`src/rtl/truth_table_sweeper.sv`:
```
// Exhaustive truth-table sweep of two implementations of an N_IN-input function.
// Records both tables, counts differing vectors and remembers the lowest one.
module truth_table_sweeper #(
   parameter int N_IN   = 4,
   parameter int SETTLE = 1
) (
   input  logic                  clk,
   input  logic                  rst,
   input  logic                  start,
   input  logic                  abort,
   output logic [N_IN-1:0]       vec,
   input  logic                  s_ref,
   input  logic                  s_alt,
   output logic                  busy,
   output logic                  done,
   output logic                  aborted,
   output logic [(1<<N_IN)-1:0]  table_ref,
   output logic [(1<<N_IN)-1:0]  table_alt,
   output logic [N_IN:0]         mismatch_cnt,
   output logic [N_IN-1:0]       first_bad,
   output logic                  first_bad_valid,
   output logic                  equal
);

   localparam int NV = 1 << N_IN;
   localparam logic [N_IN-1:0] LAST_VEC = N_IN'(NV - 1);
   localparam logic [3:0] SETTLE_LAST = 4'(SETTLE - 1);

   typedef enum logic [1:0] {IDLE, APPLY, FINISH} state_t;

   state_t            state_reg, state_next;
   logic [N_IN-1:0]   vec_reg, vec_next;
   logic [3:0]        cnt_reg, cnt_next;
   logic              busy_reg, busy_next;
   logic              done_reg, done_next;
   logic              aborted_reg, aborted_next;
   logic [NV-1:0]     table_ref_reg, table_ref_next;
   logic [NV-1:0]     table_alt_reg, table_alt_next;
   logic [N_IN:0]     mismatch_reg, mismatch_next;
   logic [N_IN-1:0]   first_bad_reg, first_bad_next;
   logic              fbv_reg, fbv_next;
   logic              equal_reg, equal_next;

   always_ff @(posedge clk or posedge rst) begin
      if (rst) begin
         state_reg     <= IDLE;
         vec_reg       <= '0;
         cnt_reg       <= '0;
         busy_reg      <= 1'b0;
         done_reg      <= 1'b0;
         aborted_reg   <= 1'b0;
         table_ref_reg <= '0;
         table_alt_reg <= '0;
         mismatch_reg  <= '0;
         first_bad_reg <= '0;
         fbv_reg       <= 1'b0;
         equal_reg     <= 1'b0;
      end else begin
         state_reg     <= state_next;
         vec_reg       <= vec_next;
         cnt_reg       <= cnt_next;
         busy_reg      <= busy_next;
         done_reg      <= done_next;
         aborted_reg   <= aborted_next;
         table_ref_reg <= table_ref_next;
         table_alt_reg <= table_alt_next;
         mismatch_reg  <= mismatch_next;
         first_bad_reg <= first_bad_next;
         fbv_reg       <= fbv_next;
         equal_reg     <= equal_next;
      end
   end

   always_comb begin
      state_next     = state_reg;
      vec_next       = vec_reg;
      cnt_next       = cnt_reg;
      busy_next      = busy_reg;
      done_next      = 1'b0;
      aborted_next   = 1'b0;
      table_ref_next = table_ref_reg;
      table_alt_next = table_alt_reg;
      mismatch_next  = mismatch_reg;
      first_bad_next = first_bad_reg;
      fbv_next       = fbv_reg;
      equal_next     = equal_reg;
      case (state_reg)
         IDLE: begin
            if (start) begin
               state_next     = APPLY;
               vec_next       = '0;
               cnt_next       = '0;
               busy_next      = 1'b1;
               table_ref_next = '0;
               table_alt_next = '0;
               mismatch_next  = '0;
               first_bad_next = '0;
               fbv_next       = 1'b0;
               equal_next     = 1'b0;
            end
         end
         APPLY: begin
            // Abort wins over a sample landing on the same edge.
            if (abort) begin
               state_next   = IDLE;
               busy_next    = 1'b0;
               aborted_next = 1'b1;
            end else if (cnt_reg == SETTLE_LAST) begin
               table_ref_next[vec_reg] = s_ref;
               table_alt_next[vec_reg] = s_alt;
               if (s_ref != s_alt) begin
                  mismatch_next = mismatch_reg + (N_IN+1)'(1);
                  if (!fbv_reg) begin
                     first_bad_next = vec_reg;
                     fbv_next       = 1'b1;
                  end
               end
               if (vec_reg != LAST_VEC) begin
                  vec_next = vec_reg + N_IN'(1);
                  cnt_next = '0;
               end else begin
                  state_next = FINISH;
               end
            end else begin
               cnt_next = cnt_reg + 4'd1;
            end
         end
         FINISH: begin
            state_next = IDLE;
            busy_next  = 1'b0;
            done_next  = 1'b1;
            equal_next = (mismatch_reg == '0);
         end
         default: state_next = IDLE;
      endcase
   end

   assign vec             = vec_reg;
   assign busy            = busy_reg;
   assign done            = done_reg;
   assign aborted         = aborted_reg;
   assign table_ref       = table_ref_reg;
   assign table_alt       = table_alt_reg;
   assign mismatch_cnt    = mismatch_reg;
   assign first_bad       = first_bad_reg;
   assign first_bad_valid = fbv_reg;
   assign equal           = equal_reg;

endmodule

```
`config.mk`:
```
export PLATFORM = ihp-sg13g2
export DESIGN_NAME = truth_table_sweeper
export DESIGN_NICKNAME = d
export VERILOG_FILES = /design/src/rtl/truth_table_sweeper.sv
export SDC_FILE = /design/constraint.sdc
export NUM_CORES = 1
export LEC_CHECK = 0
export ABC_AREA = 1
export BUFFER_PORTS_ARGS = -buffer_cell sg13g2_buf_2
export CORE_MARGIN = 17
export CORE_UTILIZATION = 30
export DETAILED_ROUTE_END_ITERATION = 8
export GPL_ROUTABILITY_DRIVEN = 1
export PLACE_DENSITY = 0.49
export REMOVE_ABC_BUFFERS = 1
export SETUP_SLACK_MARGIN = 0.2
export SLEW_MARGIN = 20
export SYNTH_ARGS = -nofsm -noshare
export SYNTH_HDL_FRONTEND = slang
export SYNTH_SLANG_ARGS = --single-unit
```
`constraint.sdc`:
```
create_clock -name clk -period 4.7 [get_ports clk]
set_clock_uncertainty 0.15 [all_clocks]
set_input_delay 0.94 -clock clk [delete_from_list [all_inputs] [get_ports clk]]
set_output_delay 0.94 -clock clk [all_outputs]
set_load 0.02 [all_outputs]
```
==> impl_metrics.py, run 1 <==
metrics = {
    "layout": {
        "area_delta_synth_final_pct": 13.92,
        "fin_util": 0.3509,
        "drive_above_1_share": 0.2000,
        "multi_input_area_sq_um": 1960,
        "seq_area_sq_um": 2743,
        "fillers": 1075,
        "antenna_cells": 0,
        "finalNetCount": 408,
    },
    "placed_design": {
        "gp_congestion": 0.4803,
        "post-dp-hpwl_microns": 7697,
        "port_buffers": 55,
    },
    "power_and_ir_drop": {
        "power_density_nw_per_um2": 212.9,
        "vdd_drop_max_mv": 5.097,
        "leakage_nw": 656.5,
    },
    "clock_network": {
        "cts_resized": 0,
        "cts.hold.buffers_added": 0,
        "cts-root-buf": "buf_4",
        "tritoncts.num_buffers": 9,
        "htree_num_levels": 3,
        "cts_sinks": 56,
        "clockBufferDepth": 2,
        "clk_latency_ps": 240,
        "cts_tree": "done",
        "post-cts-setup-buffers": 0,
        "path_clk_slew_ps": 50,
    },
    "timing": {
        "fin_setup_tns_ps": 0,
        "hold_viol": 0,
        "max_freq_mhz": 480.3,
        "slew_headroom": 0.8615,
        "rsz0062_at_grt": "no",
        "drv_fanout": 0,
        "post-route-period-util": 0.4430,
        "slew_viol_final": 0,
        "setup_viol_count_final": 0,
        "worst_pin_slew_ps": 347.2,
        "min_period_ps": 2082,
    },
    "logic_synthesis": {
        "synth_area_leaders": "dfrbpq_1, nand2_1, o21ai_1",
        "synthCells": 323,
        "synth.top_cell.area_share": 0.5612,
        "netlist.top_cell.by_area": "dfrbpq_1",
        "yosysWarnings": 1,
        "yosysSeqAreaShare": 0.5612,
        "syn_area_per_cell_sq_um": 15.13,
        "syn_area_sq_um": 4888,
        "synth_most_common_cell": "nand2_1",
        "synthTopCellsByCount": "nand2_1, dfrbpq_1, nor2_1, o21ai_1, inv_1",
        "ys_ff_latch": 56,
        "ys.flop_type": "dfrbpq_1",
        "ys_types": 21,
    },
    "die": {
        "taps": 0,
        "dieWidth_microns": 161.6,
        "core_sq_um": 15870,
        "initial_core_util": 0.3081,
        "pin_count": 56,
        "die_area_sq_um": 26130,
        "die_y_microns": 161.6,
        "rows": 33,
    },
    "routing": {
        "drt_iter0_markers": 107,
        "drt_first_pass_iters": 4,
        "vias": 2249,
        "wl_per_cell_microns": 24.54,
        "finalWirelength_microns": 9814,
        "drc": 0,
        "ant_nets": 0,
        "routed_via_density": 5.623,
    },
    "grt": {
        "grt_max_degree": 9,
        "grt_pass1_wl_microns": 15830,
        "grt_usage": 0.05402,
        "grt_overflow": 0,
        "grt_pass1_vias": 2454,
        "antenna_found_initial": 0,
    },
    "worst_setup_path": {
        "worstPathRequired_ps": 4680,
        "crit_start": "start",
        "crit-reg2reg-launch": "state_reg[1]",
        "startpoint_type": "input port",
        "worstPathArrival_ps": 2060,
        "cp_max_fo": 8,
        "crit_path_end_kind": "flip-flop",
        "crit_type": "input port to flip-flop",
    },
    "min_path": {
        "hold_path_class": "flip-flop to flip-flop",
        "min_from": "table_alt[9]",
    },
    "run_status": {
        "status": "finished, final reports clean",
    },
    "job": {
        "max_cap_viol_count": 0,
    },
}
## cells in the final DEF, fill, tap and decap left out
| cell | count |
|---|---|
| o21ai_1 | 30 |
| buf_1 | 20 |
| buf_2 | 55 |
| nand3_1 | 9 |
| nor2b_1 | 2 |
| nand2_2 | 8 |
| nor2b_2 | 1 |
| inv_2 | 2 |
| inv_1 | 14 |
| nand4_1 | 1 |
| nor3_1 | 3 |
| nand3b_1 | 4 |
| nand2_1 | 137 |
| nor2_1 | 30 |
| dfrbpq_1 | 56 |
| a21oi_1 | 8 |
| buf_4 | 9 |
| nand2b_1 | 5 |
| xnor2_1 | 1 |
| nor2_2 | 5 |
## logic make-up (layout without fill, tap and decap cells)
group	Yosys count	count (layout)	share of synthesized area
xor+xnor	1	1	0.002970
compound gates	38	38	0.07053
buf+inv	23	100	0.03786
simple gates	205	205	0.3274
flops	56	56	0.5612
## per-layer routing
layer,global-route usage,routed length (microns),vias to the layer above
Metal5,0,0,-
Metal4,0,26,0
Metal3,0.08443,4273,14
Metal2,0.1377,5514,1008
Metal1,-,-,1227
## critical path: stages
cell     delay (ps)
buf_2            60
inv_1            40
nor3_1          130
nor2_1           80
nor2_2          160
buf_1           200
buf_1           210
o21ai_1         130
nand2_1          60
nand2_1          50
## report_power, final
part / switching, W / internal [W]
sequential: 0.0000365 / 0.000730
clock: 0.0000996 / 0.0000707
combinational: 0.000168 / 0.0000803
total: 0.000304 / 0.000881
## final cells by class
type,instances,area share
sequential,56,0.4927
multi-input combinational,244,0.3519
timing repair buffer,75,0.1157
clock buffer,9,0.02346
inverter,16,0.01629
## path summary, 6_finish.rpt
kind	depth (start not counted)	slack, ps	endpoint
setup / recovery	10	2620	table_ref[7]
hold / removal	2	140	table_alt[9]
setup reg to reg	10	2950	table_ref[7]
hold reg to reg	2	140	table_alt[9]
max in group asynchronous	5	2790	table_alt[8]
min in group asynchronous	2	850	vec[2]
## through the flow
stage          setup WS [ps]  cells  hold slack, ps   power, W  cell area, sq um
2_1_floorplan           2421    316           128.0  0.0009249              4794
3_3_place_gp            2419    391           127.7   0.001027              5438
3_5_place_dp            2376    391           127.9   0.001028              5438
4_1_cts                 2626    400           144.2   0.001196              5568
5_1_grt                 2489    400           155.8   0.001247              5568
6_report                2618    400           138.8   0.001186              5568
No activity file was read; power rests on OpenSTA's default activity.
==> inputs of run 2 (changes only) <==
--- a/config.mk
+++ b/config.mk
@@ -11,7 +11,7 @@
 export CORE_UTILIZATION = 30
 export DETAILED_ROUTE_END_ITERATION = 8
 export GPL_ROUTABILITY_DRIVEN = 1
-export PLACE_DENSITY = 0.49
+export PLACE_DENSITY = 0.51
 export REMOVE_ABC_BUFFERS = 1
 export SETUP_SLACK_MARGIN = 0.2
 export SLEW_MARGIN = 20
==> constraint.sdc (replaced) <==
create_clock -name clk -period 1.7 [get_ports clk]
set_clock_uncertainty 0.15 [all_clocks]
set_input_delay 0.34 -clock clk [delete_from_list [all_inputs] [get_ports clk]]
set_output_delay 0.34 -clock clk [all_outputs]
set_load 0.02 [all_outputs]
==> run 2 against run 1 <==
- clock power grew to 2.8 times the previous value
- sequential power increased to 2.8 times the previous value
- wire length grew 2.5%
- die area unchanged
- first-iteration DRC count up 27%
- via count increased by 1.5%
- cell count increased by 3.0%
- core utilization rose by 0.69 points
- critical path type is now flip-flop to flip-flop
- largest power group unchanged
==> impl_metrics.py, run 2 (synthesis results as in run 1) <==
metrics = {
    "power_and_ir_drop": {
        "leakage_nw": 650.3,
        "power.share.clock": 0.147,
        "p_sw_frac": 0.2593,
        "p_comb_frac": 0.213,
        "vdd_drop_max_mv": 5.308,
        "p_sw_w": 0.0008587,
        "power_density_nw_per_um2": 583.2,
        "seq_power_share": 0.640,
        "p_int_w": 0.002452,
    },
    "die": {
        "core_sq_um": 15870,
        "die_y_microns": 161.6,
        "dieWidth_microns": 161.6,
        "taps": 0,
        "pin_count": 56,
        "die_area_sq_um": 26130,
        "initial_core_util": 0.3081,
        "rows": 33,
    },
    "grt": {
        "grt_overflow": 0,
        "metal3_usage": 0.09287,
        "grt.metal2_usage": 0.1274,
        "grt_pass1_wl_microns": 15840,
        "metal4_usage": 0,
        "grt_usage": 0.05417,
        "grt_pass1_vias": 2479,
        "grt_max_degree": 9,
        "antenna_found_initial": 0,
        "grt-busiest-layer": "Metal2",
    },
    "clock_network": {
        "path_clk_slew_ps": 50,
        "cts.hold.buffers_added": 0,
        "tritoncts.num_buffers": 9,
        "cts-root-buf": "buf_4",
        "clk_latency_ps": 240,
        "clockBufferDepth": 2,
        "htree_num_levels": 3,
        "cts_tree": "done",
        "cts_sinks": 56,
    },
    "timing": {
        "hold_viol": 0,
        "post-route-period-util": 0.8073,
        "slew_headroom": 0.9127,
        "max_freq_mhz": 728.6,
        "setup_ws_ps": 327.6,
        "fin_setup_tns_ps": 0,
        "slew_viol_final": 0,
        "setup_viol_count_final": 0,
        "rsz0062_at_grt": "yes",
        "drv_fanout": 0,
        "min_period_ps": 1372,
        "worst_pin_slew_ps": 218.9,
        "timing.hold.ws_ps": 140.9,
    },
    "placed_design": {
        "gp_congestion": 0.4723,
        "post-dp-hpwl_microns": 7706,
        "port_buffers": 55,
        "place_ws_ps": 153.1,
        "placed_cell_area_sq_um": 5485,
    },
    "layout": {
        "final_cell_mix": "nand2_1, buf_2, dfrbpq_1, nor2_1, o21ai_1",
        "antenna_cells": 0,
        "finalNetCount": 420,
        "fin_util": 0.3578,
        "layout_commonest_cell": "nand2_1",
        "drive_above_1_share": 0.2160,
        "fin_area_sq_um": 5677,
        "area_delta_synth_final_pct": 16.15,
    },
    "worst_setup_path": {
        "cp_slowest_cell": "dfrbpq_1",
        "cp_max_fo": 8,
        "reg2regPathDepth": 10,
        "crit_type": "flip-flop to flip-flop",
        "worstPathArrival_ps": 1350,
        "startpoint_type": "flip-flop",
        "worstPathRequired_ps": 1680,
        "crit_path_end_kind": "flip-flop",
        "worstPathCellList": "inv_2 > nand2_2 > nor2_1 > nor2_1 > nor2_2 > buf_1 > buf_1 > o21ai_1 > nand2_1 > nand2_1",
        "cpPeakStageDelay_ps": 220,
    },
    "routing": {
        "routed_via_density": 5.539,
        "drc": 0,
        "wl_per_cell_microns": 24.42,
        "drt_iter0_markers": 136,
        "finalWirelength_microns": 10060,
        "ant_nets": 0,
        "vias": 2282,
        "drt_first_pass_iters": 4,
    },
    "min_path": {
        "hold_path_class": "flip-flop to flip-flop",
        "whs_path_depth": 2,
    },
    "job": {
        "max_cap_viol_count": 0,
    },
    "run_status": {
        "status": "finished, final reports clean",
    },
}
## run 2: cell count changes in the layout (fill, tap and decap cells not counted)
cell,delta
buf_1,+3
buf_4,+1
buf_2,+8
## run 2: routing by layer
layer,vias up,part of all wire,routed length [microns]
Metal3,41,0.48,4791
Metal4,2,0.015,152
Metal5,-,0.00099,10
Metal2,991,0.51,5106
Metal1,1248,-,-
## run 2: power by group through the flow
stage	clock network (W)	logic, W	registers [W]
after global placement	0	0.000699	0.00215
final	0.000487	0.000706	0.00212
after floorplan	0	0.000339	0.00222
after detailed placement	0	0.000703	0.00215
after CTS	0.000509	0.000706	0.00212
after global routing	0.000563	0.000792	0.00214
## run 2: what timing repair did
item,in CTS,in global routing
endpoints found under the setup margin,0,19
gates resized for setup,0,1
setup buffers,0,8
## run 2: final timing paths
path | startpoint | endpoint | slack (ps)
setup / recovery | state_reg[1] | table_alt[7] | 330
hold / removal | table_ref[8] | table_ref[8] | 140
setup reg to reg | state_reg[1] | table_alt[7] | 330
hold reg to reg | table_ref[8] | table_ref[8] | 140
max in group asynchronous | rst | table_ref[15] | 680
min in group asynchronous | rst | cnt_reg[3] | 310
## run 2: cell type report
cell class	count	area [sq um]
timing repair buffer	87	753.0
fill	1082	10190
multi-input combinational	244	1960
inverter	16	90.72
clock buffer	9	130.6
sequential	56	2743
## run 2: worst max-delay path, delay by kind of cell (launching register included)
kind            cells  cell delay, ps
flops               1             220
buf+inv             3             280
compound gates      1              90
simple gates        6             530
## run 2: metrics by stage
stage	power [W]	std cells
after global placement	0.002849	395
after global routing	0.003492	412
after detailed placement	0.002853	395
after CTS	0.003336	404
final	0.003311	412
after floorplan	0.002557	316
==> inputs of run 3 (changes only) <==
--- a/config.mk
+++ b/config.mk
@@ -5,13 +5,13 @@
 export SDC_FILE = /design/constraint.sdc
 export NUM_CORES = 1
 export LEC_CHECK = 0
-export ABC_AREA = 1
+export ABC_AREA = 0
 export BUFFER_PORTS_ARGS = -buffer_cell sg13g2_buf_2
 export CORE_MARGIN = 17
 export CORE_UTILIZATION = 30
 export DETAILED_ROUTE_END_ITERATION = 8
 export GPL_ROUTABILITY_DRIVEN = 1
-export PLACE_DENSITY = 0.51
+export PLACE_DENSITY = 0.5
 export REMOVE_ABC_BUFFERS = 1
 export SETUP_SLACK_MARGIN = 0.2
 export SLEW_MARGIN = 20
==> constraint.sdc (replaced) <==
create_clock -name clk -period 1.2 [get_ports clk]
set_clock_uncertainty 0.15 [all_clocks]
set_input_delay 0.24 -clock clk [delete_from_list [all_inputs] [get_ports clk]]
set_output_delay 0.24 -clock clk [all_outputs]
set_load 0.02 [all_outputs]
==> run 3 against run 2 <==
- largest power group unchanged
- the flow now finishes with violations (setup timing)
- sequential cell count unchanged
- sequential power rose by 41%
- total power grew 71%
- critical path type unchanged
- wire length up 9.8%
- combinational power increased to 2.9 times the previous value
==> impl_metrics.py, run 3 <==
metrics = {
    "placed_design": {
        "post-dp-hpwl_microns": 8350,
        "port_buffers": 55,
        "gp_congestion": 0.4786,
    },
    "timing": {
        "drv_fanout": 0,
        "hold_viol": 0,
        "rsz0062_at_grt": "yes",
        "worst_pin_slew_ps": 198.0,
        "min_period_ps": 1228,
        "max_freq_mhz": 814.0,
        "post-route-period-util": 1.024,
        "setup_viol_count_final": 2,
        "slew_viol_final": 0,
        "timing.hold.ws_ps": 48.39,
        "setup_ws_ps": -28.45,
        "slew_headroom": 0.9210,
    },
    "clock_network": {
        "cts_sinks": 56,
        "cts-root-buf": "buf_4",
        "cts.hold.buffers_added": 0,
        "clk_latency_ps": 240,
        "cts_tree": "done",
        "tritoncts.num_buffers": 9,
        "clockBufferDepth": 2,
        "path_clk_slew_ps": 50,
        "htree_num_levels": 3,
    },
    "logic_synthesis": {
        "ys_ff_latch": 56,
        "yosysWarnings": 1,
        "ys_types": 33,
        "synth_area_leaders": "dfrbpq_1, a21o_1, o21ai_1",
        "syn_area_per_cell_sq_um": 17.12,
        "syn_area_sq_um": 5118,
        "ys.flop_type": "dfrbpq_1",
        "synth.top_cell.area_share": 0.5360,
        "synthTopCellsByCount": "dfrbpq_1, a21o_1, o21ai_1",
        "netlist.top_cell.by_area": "dfrbpq_1",
        "synthCells": 299,
        "yosysSeqAreaShare": 0.5360,
        "synth_most_common_cell": "dfrbpq_1",
    },
    "worst_setup_path": {
        "crit_start": "cnt_reg[0]",
        "crit-reg2reg-launch": "cnt_reg[0]",
        "worstPathRequired_ps": 1180,
        "startpoint_type": "flip-flop",
        "worstPathArrival_ps": 1210,
        "crit_type": "flip-flop to flip-flop",
        "crit_path_end_kind": "flip-flop",
        "cp_max_fo": 7,
    },
    "grt": {
        "antenna_found_initial": 0,
        "grt_usage": 0.05650,
        "grt_pass1_vias": 2693,
        "grt_max_degree": 9,
        "grt_overflow": 0,
        "grt_pass1_wl_microns": 17400,
    },
    "run_status": {
        "violations": "setup timing",
        "status": "finished, violations left",
    },
    "power_and_ir_drop": {
        "seq_power_share": 0.526,
        "vdd_drop_max_mv": 12.42,
        "power_density_nw_per_um2": 794.3,
        "p_int_w": 0.004252,
        "leakage_nw": 644.0,
        "p_comb_frac": 0.359,
        "p_sw_frac": 0.2502,
        "p_sw_w": 0.001419,
        "power.share.clock": 0.116,
    },
    "die": {
        "rows": 34,
        "taps": 0,
        "dieWidth_microns": 164.6,
        "initial_core_util": 0.3062,
        "core_sq_um": 16720,
        "die_area_sq_um": 27100,
        "die_y_microns": 164.6,
        "pin_count": 56,
    },
    "routing": {
        "wl_per_cell_microns": 24.38,
        "routed_via_density": 5.731,
        "drt_iter0_markers": 149,
        "vias": 2596,
        "ant_nets": 0,
        "drc": 0,
        "finalWirelength_microns": 11050,
        "drt_first_pass_iters": 4,
    },
    "layout": {
        "layout_commonest_cell": "buf_2",
        "antenna_cells": 0,
        "final_cell_mix": "buf_2, buf_1, dfrbpq_1, o21ai_1, a21o_1",
        "finalNetCount": 461,
        "area_delta_synth_final_pct": 39.53,
        "fin_util": 0.4272,
        "fillers": 1045,
        "drive_above_1_share": 0.3731,
    },
    "min_path": {
        "hold_path_class": "input port to flip-flop",
        "min_from": "start",
    },
    "job": {
        "max_cap_viol_count": 0,
    },
}
-- run 3: cell types whose count changed in the layout (fill, tap and decap cells not counted), moves of 13 or more --
| cell | delta |
|---|---|
| buf_8 | +20 |
| dfrbpq_2 | +13 |
| buf_4 | +13 |
| a21o_1 | +30 |
| nand2_1 | -131 |
| dfrbpq_1 | -13 |
| buf_1 | +35 |
-- run 3: final timing paths --
| kind | to | slack [ps] | cells after the start |
|---|---|---|---|
| max | mismatch_cnt[3] | -30 | 6 |
| min | busy | 50 | 3 |
| max reg2reg | mismatch_cnt[3] | -30 | 6 |
| min reg2reg | table_ref[12] | 140 | 2 |
| max in group asynchronous | first_bad[2] | 440 | 3 |
| min in group asynchronous | first_bad_valid | 200 | 2 |
-- run 3: final cells by class --
| class | instances | area (sq um) | share of cell area |
|---|---|---|---|
| flip-flops and latches | 56 | 2767 | 0.3874 |
| repair buffers | 165 | 1940 | 0.2716 |
| clock buffers | 9 | 130.6 | 0.01829 |
| multi-input cells | 197 | 2163 | 0.3028 |
| inverters | 26 | 141.5 | 0.01982 |
-- run 3: stage by stage --
step	setup TNS, ps	cell area (sq um)	total power, W	cells	worst slack [ps]
2_1_floorplan	-30510	4881	0.003680	279	-379.3
3_3_place_gp	-480.9	6169	0.004357	410	-57.01
3_5_place_dp	-654.4	6169	0.004369	410	-84.42
4_1_cts	-17.82	6848	0.005500	435	-17.82
5_1_grt	-1753	7141	0.005948	453	-69.91
6_report	-31.03	7141	0.005673	453	-28.45
-- run 3: logic make-up (layout without fill, tap and decap cells) --
| family | after synthesis | count (layout) | share of synthesized area |
|---|---|---|---|
| flip-flops | 56 | 56 | 0.5360 |
| XOR/XNOR | 1 | 1 | 0.002836 |
| AO/OA/AOI/OAI | 80 | 80 | 0.1652 |
| AND/OR/NAND/NOR | 114 | 114 | 0.2148 |
| multiplexers | 2 | 2 | 0.007090 |
| buffers and inverters | 46 | 200 | 0.07409 |
-- run 3: per-layer routing --
layer   vias up  track usage  routed length, microns
Metal1     1390            -                       -
Metal2     1168       0.1426                    6001
Metal3       36      0.08933                    4785
Metal4        2            0                     245
Metal5        -            0                      14
-- run 3: worst max-delay path, cell delays in order, from the launching register on --
cell and delay (ps):
dfrbpq_2 210, nor4_2 180, buf_8 130, buf_8 70, and4_1 170, a21oi_1 70, or3_1 140
-- run 3: power by group through the flow --
| stage | Combinational [W] | Sequential [W] | Clock (W) |
|---|---|---|---|
| after floorplan | 0.000546 | 0.00313 | 0 |
| after global placement | 0.00136 | 0.00300 | 0 |
| after detailed placement | 0.00137 | 0.00300 | 0 |
| after CTS | 0.00182 | 0.00300 | 0.000688 |
| after global routing | 0.00219 | 0.00300 | 0.000756 |
| final | 0.00204 | 0.00298 | 0.000655 |
-- run 3: repair_timing --
item / 4_1_cts / 5_1_grt
setup endpoints to repair: 62 / 63
pin swaps: 56 / 21
setup buffers: 16 / 18
resized for setup: 63 / 29
gates cloned: 0 / 0
